<file path="src/rtl/pipe_stage_reg.sv">
// pipe_stage_reg
//
// One pipeline stage register with valid/ready handshaking. It carries an
// opaque payload (in_data) plus a control field (in_ctrl). The control field
// is forced to zero whenever the stage holds no item, so a bubble can never
// trigger a register write, memory write or IO write further down the pipe.
//
// Optional feature (compile-time macro PIPE_SKID_EN):
//   Undefined (default): no skid buffer, and in_ready = !out_valid || out_ready.
//   Defined: adds a one-entry skid register. in_ready then comes straight
//   from a flop, so the upstream ready path has no combinational logic.
//
// Parameters:
//   DATA_W  payload width
//   CTRL_W  control-bit width (zeroed for bubbles)
//   CNT_W   stall counter width
//
// Ports:
//   clk        clock, rising edge
//   rst        synchronous active-high reset
//   flush      drop the stage contents and any item accepted this cycle
//   in_valid   upstream has an item
//   in_ready   stage can accept an item this cycle
//   in_data    upstream payload
//   in_ctrl    upstream control bits
//   out_valid  stage holds an item
//   out_ready  downstream accepts this cycle
//   out_data   registered payload
//   out_ctrl   registered control bits, zero when out_valid=0
//   stall_cnt  saturating count of back-pressured cycles
module pipe_stage_reg #(
    parameter int DATA_W = 32,
    parameter int CTRL_W = 8,
    parameter int CNT_W  = 8
) (
    input  logic              clk,
    input  logic              rst,
    input  logic              flush,
    input  logic              in_valid,
    output logic              in_ready,
    input  logic [DATA_W-1:0] in_data,
    input  logic [CTRL_W-1:0] in_ctrl,
    output logic              out_valid,
    input  logic              out_ready,
    output logic [DATA_W-1:0] out_data,
    output logic [CTRL_W-1:0] out_ctrl,
    output logic [CNT_W-1:0]  stall_cnt
);

    localparam logic [CNT_W-1:0] CNT_MAX = {CNT_W{1'b1}};
    localparam logic [CNT_W-1:0] CNT_ONE = {{(CNT_W-1){1'b0}}, 1'b1};

    logic in_fire;
    logic out_fire;
    logic stalled;

    // An item offered during a flush is never taken in.
    assign in_fire  = in_valid && in_ready && !flush;
    assign out_fire = out_valid && out_ready;
    assign stalled  = out_valid && !out_ready && !flush;

    // Back-pressure counter. It stops at all-ones rather than wrapping, and
    // only reset clears it, so a flush does not lose the stall history.
    always_ff @(posedge clk) begin
        if (rst) begin
            stall_cnt <= '0;
        end else if (stalled && (stall_cnt != CNT_MAX)) begin
            stall_cnt <= stall_cnt + CNT_ONE;
        end
    end

`ifdef PIPE_SKID_EN

    logic              skid_valid;
    logic [DATA_W-1:0] skid_data;
    logic [CTRL_W-1:0] skid_ctrl;
    logic              in_ready_q;

    assign in_ready = in_ready_q;

    // Main register plus skid entry. The skid only fills while the main
    // register is stalled, so an empty main register implies an empty skid.
    // in_ready_q tracks "skid will be empty after this edge"; it is held low
    // during reset so nothing is accepted until the stage is out of reset.
    always_ff @(posedge clk) begin
        if (rst) begin
            out_valid  <= 1'b0;
            out_data   <= '0;
            out_ctrl   <= '0;
            skid_valid <= 1'b0;
            skid_data  <= '0;
            skid_ctrl  <= '0;
            in_ready_q <= 1'b0;
        end else if (flush) begin
            // out_data is left as is; only the valid flag and the control
            // bits have to go away for the item to become a bubble.
            out_valid  <= 1'b0;
            out_ctrl   <= '0;
            skid_valid <= 1'b0;
            in_ready_q <= 1'b1;
        end else begin
            in_ready_q <= 1'b1;
            if (out_fire) begin
                if (skid_valid) begin
                    // While the skid is full in_ready is low, so no new
                    // item can compete with the skid entry here.
                    out_data   <= skid_data;
                    out_ctrl   <= skid_ctrl;
                    skid_valid <= 1'b0;
                end else if (in_fire) begin
                    out_data <= in_data;
                    out_ctrl <= in_ctrl;
                end else begin
                    out_valid <= 1'b0;
                    out_ctrl  <= '0;
                end
            end else if (!out_valid) begin
                if (in_fire) begin
                    out_valid <= 1'b1;
                    out_data  <= in_data;
                    out_ctrl  <= in_ctrl;
                end
            end else if (in_fire) begin
                skid_valid <= 1'b1;
                skid_data  <= in_data;
                skid_ctrl  <= in_ctrl;
                in_ready_q <= 1'b0;
            end else begin
                in_ready_q <= !skid_valid;
            end
        end
    end

`else

    // Without a skid the stage can take a new item whenever the current one
    // is absent or is leaving this cycle.
    assign in_ready = !out_valid || out_ready;

    // Single holding register. A new item replaces a departing one in the
    // same edge, so back-to-back streaming runs without bubbles.
    always_ff @(posedge clk) begin
        if (rst) begin
            out_valid <= 1'b0;
            out_data  <= '0;
            out_ctrl  <= '0;
        end else if (flush) begin
            out_valid <= 1'b0;
            out_ctrl  <= '0;
        end else if (in_fire) begin
            out_valid <= 1'b1;
            out_data  <= in_data;
            out_ctrl  <= in_ctrl;
        end else if (out_fire) begin
            out_valid <= 1'b0;
            out_ctrl  <= '0;
        end
    end

`endif

endmodule

</file>
<file path="config.mk">
export PLATFORM = ihp-sg13g2
export DESIGN_NAME = pipe_stage_reg
export DESIGN_NICKNAME = d
export VERILOG_FILES = /design/src/rtl/pipe_stage_reg.sv
export SDC_FILE = /design/constraint.sdc
export NUM_CORES = 1
export LEC_CHECK = 0
export ABC_CLOCK_PERIOD_IN_PS = 1850
export BUFFER_PORTS_ARGS = -buffer_cell sg13g2_buf_1
export CORE_MARGIN = 22
export CORE_UTILIZATION = 40
export CTS_BUF_LIST = sg13g2_buf_16
export DETAILED_ROUTE_END_ITERATION = 7
export PLACE_DENSITY = 0.68
export SLEW_MARGIN = 20
export SYNTH_ARGS = -nofsm -noshare
export SYNTH_HDL_FRONTEND = slang
export SYNTH_SLANG_ARGS = --single-unit
</file>
<file path="constraint.sdc">
create_clock -name clk -period 1.85 [get_ports clk]
set_input_delay 0.2775 -clock clk [delete_from_list [all_inputs] [get_ports clk]]
set_output_delay 0.2775 -clock clk [all_outputs]
set_load 0.02 [all_outputs]
</file>
* Word level (Yosys, flattened, before mapping) *
Cells that the tools add are included.

word-level totals
  flip-flop bits (word level) = 49
  input port bits = 45
  output and inout bits = 50
  logic and storage cells = 24

cells by class
  add/subtract/negate cells = 1
  equal/unequal tests = 1
  multiplexer cells = 4
  bitwise operators = 1
  reduce and logical (&&, ||, !) cells = 13

operator list
  operator                                      number
  2-to-1 mux 8 bit                              2
  adder 8 x 1 -> 8 bit (second input constant)  1
  != test 8 bit (second input constant)         1
  logical AND 1 bit                             6
  zero test 1 bit                               3
  2-to-1 mux 1 bit                              2
  AND reduction 2 bit                           1
  nonzero test 2 bit                            1
  OR reduction 2 bit                            1
  logical OR 1 bit                              1
  NOT 1 bit                                     1

* Depth between registers and ports, before layout *
Gate-level depths: netlist (run 1).

  word-level depth = 5
  mapped depth = 7
  gate-level depth less buffers = 4

* Least setup slack after synthesis (run 1) *
No wires, ideal clock.

  path kind = input to register
  start = in out_ready
  end = reg stall_cnt[2]
  library setup time = 0.117 ns
  data arrival time = 0.855 ns
  required time = 1.733 ns
  path slack = 0.878 ns
  stages on the path = 5
  buffers on the path = 1
  cell sequence = nand2b_1 > buf_8 > nor3_2 > mux2_2 > and2_1

on the way
  longest elaborated chain between the ends = 4

RTL lines
  what                            RTL line  source
  start: declaration              44        input logic out_ready,
  zero test 1 bit                 60        assign stalled = out_valid && !out_ready && !flush;
  logical AND 1 bit (2 in a row)  60
  logical AND 1 bit               67        end else if (stalled && (stall_cnt != CNT_MAX)) begin
  end signal: assignment          68        stall_cnt <= stall_cnt + CNT_ONE;
  end: declaration                47        output logic [CNT_W-1:0] stall_cnt

Every way passes these cells.
A chain may end at the register's enable or synchronous reset.

* Worst setup path in the final report (run 1) *
  start = in flush
  end = reg out_data[17]

on the way
  longest elaborated chain between the ends = 3
  elaborated cells on any way between the ends = 4
  classes of those cells = bitwise (1); reduce/logical (3)

RTL lines
  what                                      RTL line  source
  start: declaration                        38        input logic flush,
  zero test 1 bit                           58        assign in_fire = in_valid && in_ready && !flush;
  logical AND 1 bit                         58
  AND reduction 2 bit (no source line) (*)  --
  end signal: assignment                    152       out_data <= in_data;
  end: declaration                          45        output logic [DATA_W-1:0] out_data,

Every way passes the cells marked *; elsewhere a longest branch is shown, timed or not.

==> results of run 1 <==
-- flip-flops by register name (all words and copies together) (netlist names) --
signal	flops
out_valid	1
out_data	32
out_ctrl	8
stall_cnt	8
-- kinds of logic (layout without fill, tap and decap cells) --
| kind of cell | count (synthesis) | after routing | synth area share |
|---|---|---|---|
| AO/OA/AOI/OAI | 51 | 51 | 0.118 |
| multiplexers | 2 | 2 | 0.00946 |
| other | 1 | 49 | 0.00180 |
| buffers and inverters | 20 | 135 | 0.0721 |
| flip-flops | 49 | 49 | 0.596 |
| AND/OR/NAND/NOR | 101 | 101 | 0.202 |
-- where the power goes --
part           switching, mW  total, mW  internal, mW
clock                  0.315       1.03         0.718
combinational         0.0935      0.143        0.0494
sequential            0.0111       1.49          1.48
total                  0.419       2.67          2.25
-- cell type report --
cell class,count,area [um2]
multi-input combinational,154,1330
timing repair buffer,114,831
inverter,5,27.2
fill,558,4420
tie,49,356
sequential,49,2400
clock buffer,9,408
clock inverter,7,38.1
-- layer usage --
layer   vias to the layer above  part of all wire
Metal1                     1053                 -
Metal4                        0             0.016
Metal5                        -                 0
Metal3                       21              0.45
Metal2                      803              0.53
-- layout by cell type, fill, tap and decap left out, types with 2 or more instances in the layout --
| cell type | netlist | layout |
|---|---|---|
| nor2_1 | 13 | 13 |
| a21oi_1 | 40 | 40 |
| o21ai_1 | 3 | 3 |
| nor3_2 | 2 | 2 |
| inv_1 | 5 | 12 |
| buf_2 | 0 | 2 |
| nand4_1 | 2 | 2 |
| nor3_1 | 3 | 3 |
| buf_16 | 0 | 9 |
| nand2b_1 | 3 | 3 |
| tiehi | 1 | 49 |
| nand2_1 | 67 | 67 |
| buf_1 | 5 | 112 |
| nor2b_1 | 4 | 4 |
| a22oi_1 | 8 | 8 |
| dfrbpq_1 | 49 | 49 |
-- worst max-delay path: stages --
cell and delay (ns):
buf_1 0.13, nand2b_1 0.15, nor2b_2 0.12, buf_2 0.17
buf_1 0.17, nand2_1 0.11, a21oi_1 0.08
-- path summary, 6_finish.rpt --
kind           startpoint           end  slack, ns  depth (start not counted)
max reg2reg     out_valid  out_data[17]       0.77                          6
max                 flush  out_data[17]       0.67                          7
min           in_data[11]  out_data[11]       0.28                          3
min reg2reg  out_data[11]  out_data[11]       0.29                          2
==> metrics, run 1 <==
CTS tree=done; Warnings, synthesis=1; Avg Inst Size Synth=around 18 um2; largest net degree at the start of global routing=9; GRT overflow=0; clk root buf=buf_16; critical path class=input pin to flop; Critical Path Fanout Max=8; total CTS buffers=9; Finished Cell Area=~5400 um2; RSZ-0062 raised after global routing=no; Metal4 Resource Use GR=0; Detailed Place HPWL=between 7000 and 8000 um; Routed WL=~8600 um; Critical Path RT=1.88 ns; via count=1877; ratio of cells with drive above 1 in the final layout=0.0413; non-filler cells, final=387; Metal3 Resource Use GR=0.0876; Startpoint Class=input pin; flops & latches, synth=49; Slew Limit Fails=0; sequential area share after synthesis=0.596; ranking of synthesized cells by area=dfrbpq_1 (60%), nand2_1 (12%), a21oi_1 (9.0%), buf_8 (5.3%), nor2_1 (2.3%); row count=26; Final Hold Slack=0.284 ns; Synth top area share=0.596; CTS Sinks=49; Tot GR Track Use=0.0572; most frequent cell after synthesis=nand2_1; skew final=0.00281 ns; antenna violations before repair=0; Yosys cell types=25; initial cell density of the core=0.411; Setup crit end kind=flop; pre-CTS setup slack=0.481 ns; Min Clock Period, post-route=1.18 ns; vias in the first global route=around 2000; average wire per standard cell=22.1 um; area growth from synthesis to layout=33.8%; CP arrival=roughly 1.2 ns; Max-cap violations=0; Cells after Synth=224; nets=between 400 and 500; Leakage=roughly 300 nW; Synth area leader=dfrbpq_1; Metal3 wire len=3860 um; TNS Setup=0 ns; Metal4 WL post-DR=141 um; Synth Flop Type=dfrbpq_1; Metal2 usage=0.149; Clock Path Buffers=2; total power=2.67 mW; outcome=finished, final reports clean; synthesized cell area=4030 um2; commonest cells in the synthesized netlist=nand2_1 (67), dfrbpq_1 (49), a21oi_1 (40), nor2_1 (13), buf_8 (9); post-route ant nets=0; drt drc=0; area post-placement=4940 um2; Cells after DPL=371; IO Count=95; DIE AREA=20800 um2; # Taps=0; core area=approximately 9800 um2; DRT iter0 DRCs=74; first-pass GRT wire length=13100 um; Slew @ Worst Pin=0.206 ns; clk slew on worst S/H paths=0.02 ns; Tcrit/Tclk final=0.638; Max-Slew Margin vs Limit=0.918; most used routing layer=Metal2; postcts setup bufs=0; worst vdd ir=approximately 7 mV; die span in y=144 um; Port Buf Inserts=94; CTS resizes=0; CTS H-Tree Depth=3; final design utilization=0.549; 1st-pass router iterations=4; final worst setup slack=0.670 ns; Hold Violations, Final=0; Hold WC Path Type=input pin to flop; post-DR vias/cell=4.85; gpl congestion=about 0.56; Worst-Skew Late Latency=0.16 ns; Metal2 Wirelength=4560 um; setup-violating endpoint count in the final report=0; ant diodes=0; pwr/cell area=slightly below 500 nW/um2; die width=144 um; CTS Hold Bufs=0; Peak Freq=around 0.85 GHz; max-fanout violation count=0
Note: power is estimated with default switching activity, not from simulation.
==> run 2, diff against run 1 <==
--- a/config.mk
+++ b/config.mk
@@ -5,7 +5,8 @@
 export SDC_FILE = /design/constraint.sdc
 export NUM_CORES = 1
 export LEC_CHECK = 0
-export ABC_CLOCK_PERIOD_IN_PS = 1850
+export ABC_AREA = 1
+export ABC_CLOCK_PERIOD_IN_PS = 1100
 export BUFFER_PORTS_ARGS = -buffer_cell sg13g2_buf_1
 export CORE_MARGIN = 22
 export CORE_UTILIZATION = 40
==> constraint.sdc (replaced) <==
create_clock -name clk -period 1.1 [get_ports clk]
set_input_delay 0.165 -clock clk [delete_from_list [all_inputs] [get_ports clk]]
set_output_delay 0.165 -clock clk [all_outputs]
set_load 0.02 [all_outputs]
==> metrics, run 2 <==
die span in y=143 um (-1.2%); antenna violations before repair=0 (unchanged); CTS tree=done; 1st-pass router iterations=4 (unchanged); first-pass GRT wire length=12700 um (-3.1%); Tot GR Track Use=0.0578 (+0.000653); total power=4.60 mW (+72%); Hold Crit Depth=3 (unchanged); clk root buf=buf_16; max reg flops=32 (unchanged); Peak Freq=0.956 GHz; Leakage=262 nW (-13%); ant diodes=0 (unchanged); Routed WL=8430 um (-1.5%); GRT overflow=0 (unchanged); RSZ-0062 raised after global routing=no; drt drc=0 (unchanged); TNS Setup=0 ns (unchanged); Port Buf Inserts=94 (unchanged); Tcrit/Tclk final=0.951; Hold WC Path Type=input pin to flop; most frequent cell after synthesis=dfrbpq_1; top flop regs=out_data x32, out_ctrl x8, stall_cnt x8; outcome=finished, final reports clean; gpl congestion=0.540 (-2.9%); Synth top area share=0.617 (+0.0214); Startpoint Class=flop; commonest cells in the synthesized netlist=dfrbpq_1 (49), a21oi_1 (39), inv_1 (39), o21ai_1 (34), nor2_1 (17); Slew @ Worst Pin=0.433 ns (+0.227 ns); pwr/cell area=832 nW/um2 (+68%); Synth Flop Type=dfrbpq_1; CTS Sinks=49 (unchanged); worst vdd ir=9.14 mV (+32%); commonest non-fill, non-tap cell in the layout=buf_1; average wire per standard cell=20.9 um (-5.7%); Slew Limit Fails=0 (unchanged); DIE AREA=20300 um2 (-2.4%); CP arrival=1.07 ns (-0.14 ns); Largest Register=out_data; reg2reg path depth=6 (unchanged); ranking of synthesized cells by area=dfrbpq_1 (62%), a21oi_1 (9.1%), o21ai_1 (7.9%), inv_1 (5.5%), nor2_1 (3.2%); core area=9300 um2 (-5.2%); ratio of cells with drive above 1 in the final layout=0.0693 (+0.0280); synthesized cell area=3890 um2 (-3.5%); via count=1896 (+1.0%); clk slew on worst S/H paths=0.02 ns (about the same); Warnings, synthesis=1 (unchanged); Critical Path Fanout Max=7 (-1); final design utilization=0.595 (+0.0452); Critical Path RT=1.13 ns (-0.75 ns); commonest cells after routing, fill and taps aside=buf_1 (110), dfrbpq_1 (49), tiehi (49); die width=143 um (-1.2%); CTS H-Tree Depth=3 (unchanged); vias in the first global route=1958 (+0.15%); Avg Inst Size Synth=16.9 um2 (-6.0%); sequential area share after synthesis=0.617 (+0.0214); Yosys cell types=20 (-20%); Max-cap violations=0 (unchanged); Min Clock Period, post-route=1.05 ns; CTS Hold Bufs=0 (unchanged); total CTS buffers=9 (unchanged); setup-violating endpoint count in the final report=0 (unchanged); Worst-Skew Late Latency=0.16 ns (about the same); flops & latches, synth=49 (unchanged); skew final=0.00254 ns (-0.000268 ns); nets=444 (+4.0%); initial cell density of the core=0.418 (+0.00764); area growth from synthesis to layout=42.2%; max-fanout violation count=0 (unchanged); Max-Slew Margin vs Limit=0.827 (-0.0904); Detailed Place HPWL=6960 um (-2.7%); critical path class=flop to flop; Synth area leader=dfrbpq_1; row count=25 (-3.8%); largest net degree at the start of global routing=9 (unchanged); Setup crit end kind=flop; # Taps=0 (unchanged); FILL cells=524 (-6.1%); Cells after Synth=230 (+2.7%); post-route ant nets=0 (unchanged); Hold Violations, Final=0 (unchanged); IO Count=95 (unchanged); Clock Path Buffers=2 (unchanged); post-DR vias/cell=4.69 (-3.2%); DRT iter0 DRCs=70 (-5.4%)
==> run 2: changes by cell type after synthesis, sizes merged, moves of 3 or more <==
cell,before,now
nand2,67,11
inv,5,41
o21ai,3,34
nand3,1,7
nor2,13,18
nor3,5,1
xnor2,0,4
nor2b,5,2
==> run 2: kinds of logic (layout without fill, tap and decap cells) <==
kind of cell / Yosys count / in the layout / share of synthesized area
AOI/OAI and AO/OA: 81 / 81 / 0.193
xor gates and xnor gates: 4 / 4 / 0.0149
buffers and inverters: 54 / 180 / 0.0868
DFF: 49 / 49 / 0.617
other: 1 / 49 / 0.00187
and+or+nand+nor: 41 / 41 / 0.0863
==> run 2: layout make-up <==
type                       count  area (um2)  area share
sequential                    49        2400       0.434
multi-input combinational    126        1150       0.207
clock inverter                 7        38.1     0.00689
timing repair buffer         123         953       0.172
clock buffer                   9         408      0.0738
tie                           49         356      0.0643
inverter                      41         227      0.0410
==> run 2: worst paths after layout <==
path,from,to,slack (ns)
min,in_valid,out_valid,0.19
min reg2reg,out_data[17],out_data[17],0.28
max,out_valid,stall_cnt[2],0.05
max reg2reg,out_valid,stall_cnt[2],0.05
==> run 2: per-layer routing <==
| layer | wire length [um] | part of all wire | global-route usage |
|---|---|---|---|
| Metal2 | 4530 | 0.54 | 0.144 |
| Metal3 | 3850 | 0.46 | 0.0932 |
| Metal4 | 57 | 0.0068 | 0 |
| Metal5 | 0 | 0 | 0 |
==> run 2: repair_timing <==
item | CTS | global route
endpoints found under the setup margin | 0 | 28
resized for setup | 0 | 2
setup buffers | 0 | 4
hold endpoints to repair | 0 | 0
==> run 2: critical path, cell delays in order (launching register included) <==
cell	delay [ns]
dfrbpq_1	0.19
nor2b_1	0.10
inv_1	0.10
nor2_2	0.15
buf_1	0.14
nand3_1	0.12
a21oi_1	0.11
==> run 2: metrics by stage <==
| step | hold slack (ns) | setup WS (ns) | std cells | cell area [um2] |
|---|---|---|---|---|
| 2_1_floorplan | 0.218 | 0.0527 | 278 | 4240 |
| 3_3_place_gp | 0.273 | 0.0831 | 384 | 5050 |
| 3_5_place_dp | 0.277 | 0.0404 | 384 | 5050 |
| 4_1_cts | 0.172 | 0.0323 | 400 | 5490 |
| 5_1_grt | 0.181 | 0.00520 | 404 | 5530 |
| 6_report | 0.185 | 0.0542 | 404 | 5530 |
==> run 2: where the power goes <==
group | internal (mW) | switching [mW] | total (mW)
Clock | 1.21 | 0.548 | 1.76
Combinational | 0.106 | 0.195 | 0.301
Sequential | 2.52 | 0.0228 | 2.54
Total | 3.83 | 0.766 | 4.60
==> run 3, diff against run 2 <==
--- a/config.mk
+++ b/config.mk
@@ -5,14 +5,14 @@
 export SDC_FILE = /design/constraint.sdc
 export NUM_CORES = 1
 export LEC_CHECK = 0
-export ABC_AREA = 1
+export ABC_AREA = 0
 export ABC_CLOCK_PERIOD_IN_PS = 1100
 export BUFFER_PORTS_ARGS = -buffer_cell sg13g2_buf_1
 export CORE_MARGIN = 22
-export CORE_UTILIZATION = 40
+export CORE_UTILIZATION = 49
 export CTS_BUF_LIST = sg13g2_buf_16
 export DETAILED_ROUTE_END_ITERATION = 7
-export PLACE_DENSITY = 0.68
+export PLACE_DENSITY = 0.81
 export SLEW_MARGIN = 20
 export SYNTH_ARGS = -nofsm -noshare
 export SYNTH_HDL_FRONTEND = slang
==> metrics, run 3 (synthesis results as in run 1) <==
Peak Freq=1.04 GHz (+8.7%); Metal2 Wirelength=5240 um (+16%); # Taps=0 (unchanged); average wire per standard cell=22.6 um (+8.1%); Tcrit/Tclk final=0.875 (-0.0762); non-filler cells, final=390 (-3.5%); Slew Limit Fails=0 (unchanged); Critical Path RT=1.15 ns (+0.02 ns); vias in the first global route=1994 (+1.8%); pwr/cell area=820 nW/um2 (-1.4%); commonest cells after routing, fill and taps aside=buf_1 (107), nand2_1 (67), dfrbpq_1 (49), tiehi (49), a21oi_1 (40); clk slew on worst S/H paths=0.02 ns (about the same); clk root buf=buf_16; CTS Hold Bufs=0 (unchanged); Highest Signal Layer=Metal4; ant diodes=0 (unchanged); DRT iter0 DRCs=73 (+4.3%); RSZ-0062 raised after global routing=no; post-DR vias/cell=4.98 (+6.0%); CTS resizes=0 (unchanged); via count=1941 (+2.4%); Max-Slew Margin vs Limit=0.909 (+0.0815); Worst-Skew Late Latency=0.16 ns (about the same); Clock Path Buffers=2 (unchanged); Hold Crit Depth=3 (unchanged); worst vdd ir=6.75 mV (-26%); total CTS buffers=9 (unchanged); initial cell density of the core=0.513 (+0.0953); Worst R2R Setup Slack=0.14 ns (+0.08 ns); nets=430 (-3.2%); CTS tree=done; TNS Setup=0 ns (unchanged); Metal4 WL post-DR=42 um (-26%); setup-violating endpoint count in the final report=0 (unchanged); top flop regs=out_data x32, out_ctrl x8, stall_cnt x8; Cells after DPL=374 (-2.6%); Leakage=176 nW (-33%); die span in y=135 um (-5.6%); Setup crit end kind=flop; die width=135 um (-5.6%); GRT overflow=0 (unchanged); gpl congestion=0.525 (-2.9%); Hold Violations, Final=0 (unchanged); Port Buf Inserts=94 (unchanged); Min-Delay Endpoint=out_data[28]; Hold WC Path Type=input pin to flop; area post-placement=5050 um2 (+0.11%); IO Count=95 (unchanged); DIE AREA=18100 um2 (-11%); skew final=0.00156 ns (-0.000982 ns); CTS Sinks=49 (unchanged); CP arrival=1.01 ns (-0.06 ns); Detailed Place HPWL=7340 um (+5.4%); postcts setup bufs=0 (unchanged); Metal3 wire len=3520 um (-8.6%); ratio of cells with drive above 1 in the final layout=0.0615 (-0.00777); outcome=finished, final reports clean; max reg flops=32 (unchanged); min-delay src=in_data[28]; antenna violations before repair=0 (unchanged); drt drc=0 (unchanged); Critical Path Fanout Max=5 (-2); reg2reg end=stall_cnt[6]; Largest Register=out_data; Tot GR Track Use=0.0670 (+0.00914); Max-cap violations=0 (unchanged); first-pass GRT wire length=13100 um (+3.2%); largest net degree at the start of global routing=9 (unchanged); critical path class=flop to flop; Routed WL=8800 um (+4.4%); reg2reg path depth=4 (-2); 1st-pass router iterations=4 (unchanged); RR Startpoint=stall_cnt[1]; commonest non-fill, non-tap cell in the layout=buf_1; Min Clock Period, post-route=0.962 ns (-0.0838 ns); Finished Cell Area=5500 um2 (-0.53%); area growth from synthesis to layout=36.5%; FILL cells=389 (-26%); Startpoint Class=flop; CTS H-Tree Depth=3 (unchanged); core area=7850 um2 (-16%); max-fanout violation count=0 (unchanged); row count=23 (-8.0%); Slew @ Worst Pin=0.228 ns (-0.204 ns); post-route ant nets=0 (unchanged)
[run 3: how the worst max path moves through the flow]
stage          cells after the start      endpoint         start
2_1_floorplan                      4  stall_cnt[6]  stall_cnt[2]
3_3_place_gp                       6  out_data[25]         flush
3_5_place_dp                       6  out_data[10]         flush
4_1_cts                            4  stall_cnt[6]  stall_cnt[1]
5_1_grt                            5   out_ctrl[3]     out_valid
6_report                           4  stall_cnt[6]  stall_cnt[1]
[run 3: power breakdown]
part	switching (mW)	internal, mW
Sequential	0.0176	2.49
Clock	0.530	1.21
Combinational	0.164	0.0997
[run 3: layer usage]
layer | GRT usage | vias up
Metal3 | 0.0949 | 17
Metal1 | - | 1061
Metal2 | 0.184 | 863
Metal5 | 0 | -
Metal4 | 0 | 0
[run 3: stage by stage]
stage	util	hold slack, ns	setup WS [ns]	total power [mW]
finish	0.701	0.172	0.138	4.51
global route	0.701	0.172	0.0492	4.63
global placement	0.644	0.283	0.0968	2.78
detailed placement	0.644	0.288	0.0281	2.79
floorplan	-	0.268	0.160	2.69
CTS	0.701	0.153	0.129	4.54
[run 3: cell type report]
type	instances	area [um2]	area share
Multi-Input combinational cell	154	1330	0.242
Clock buffer	9	408	0.0742
Clock inverter	7	38.1	0.00693
Sequential cell	49	2400	0.436
Tie cell	49	356	0.0647
Timing Repair Buffer	117	940	0.171
Inverter	5	27.2	0.00495
[run 3: critical path, stage by stage (launching register included)]
cell and delay [ns]:
dfrbpq_1 0.21, nand4_1 0.22, nor4_2 0.23, a21oi_1 0.10
nor2b_1 0.08
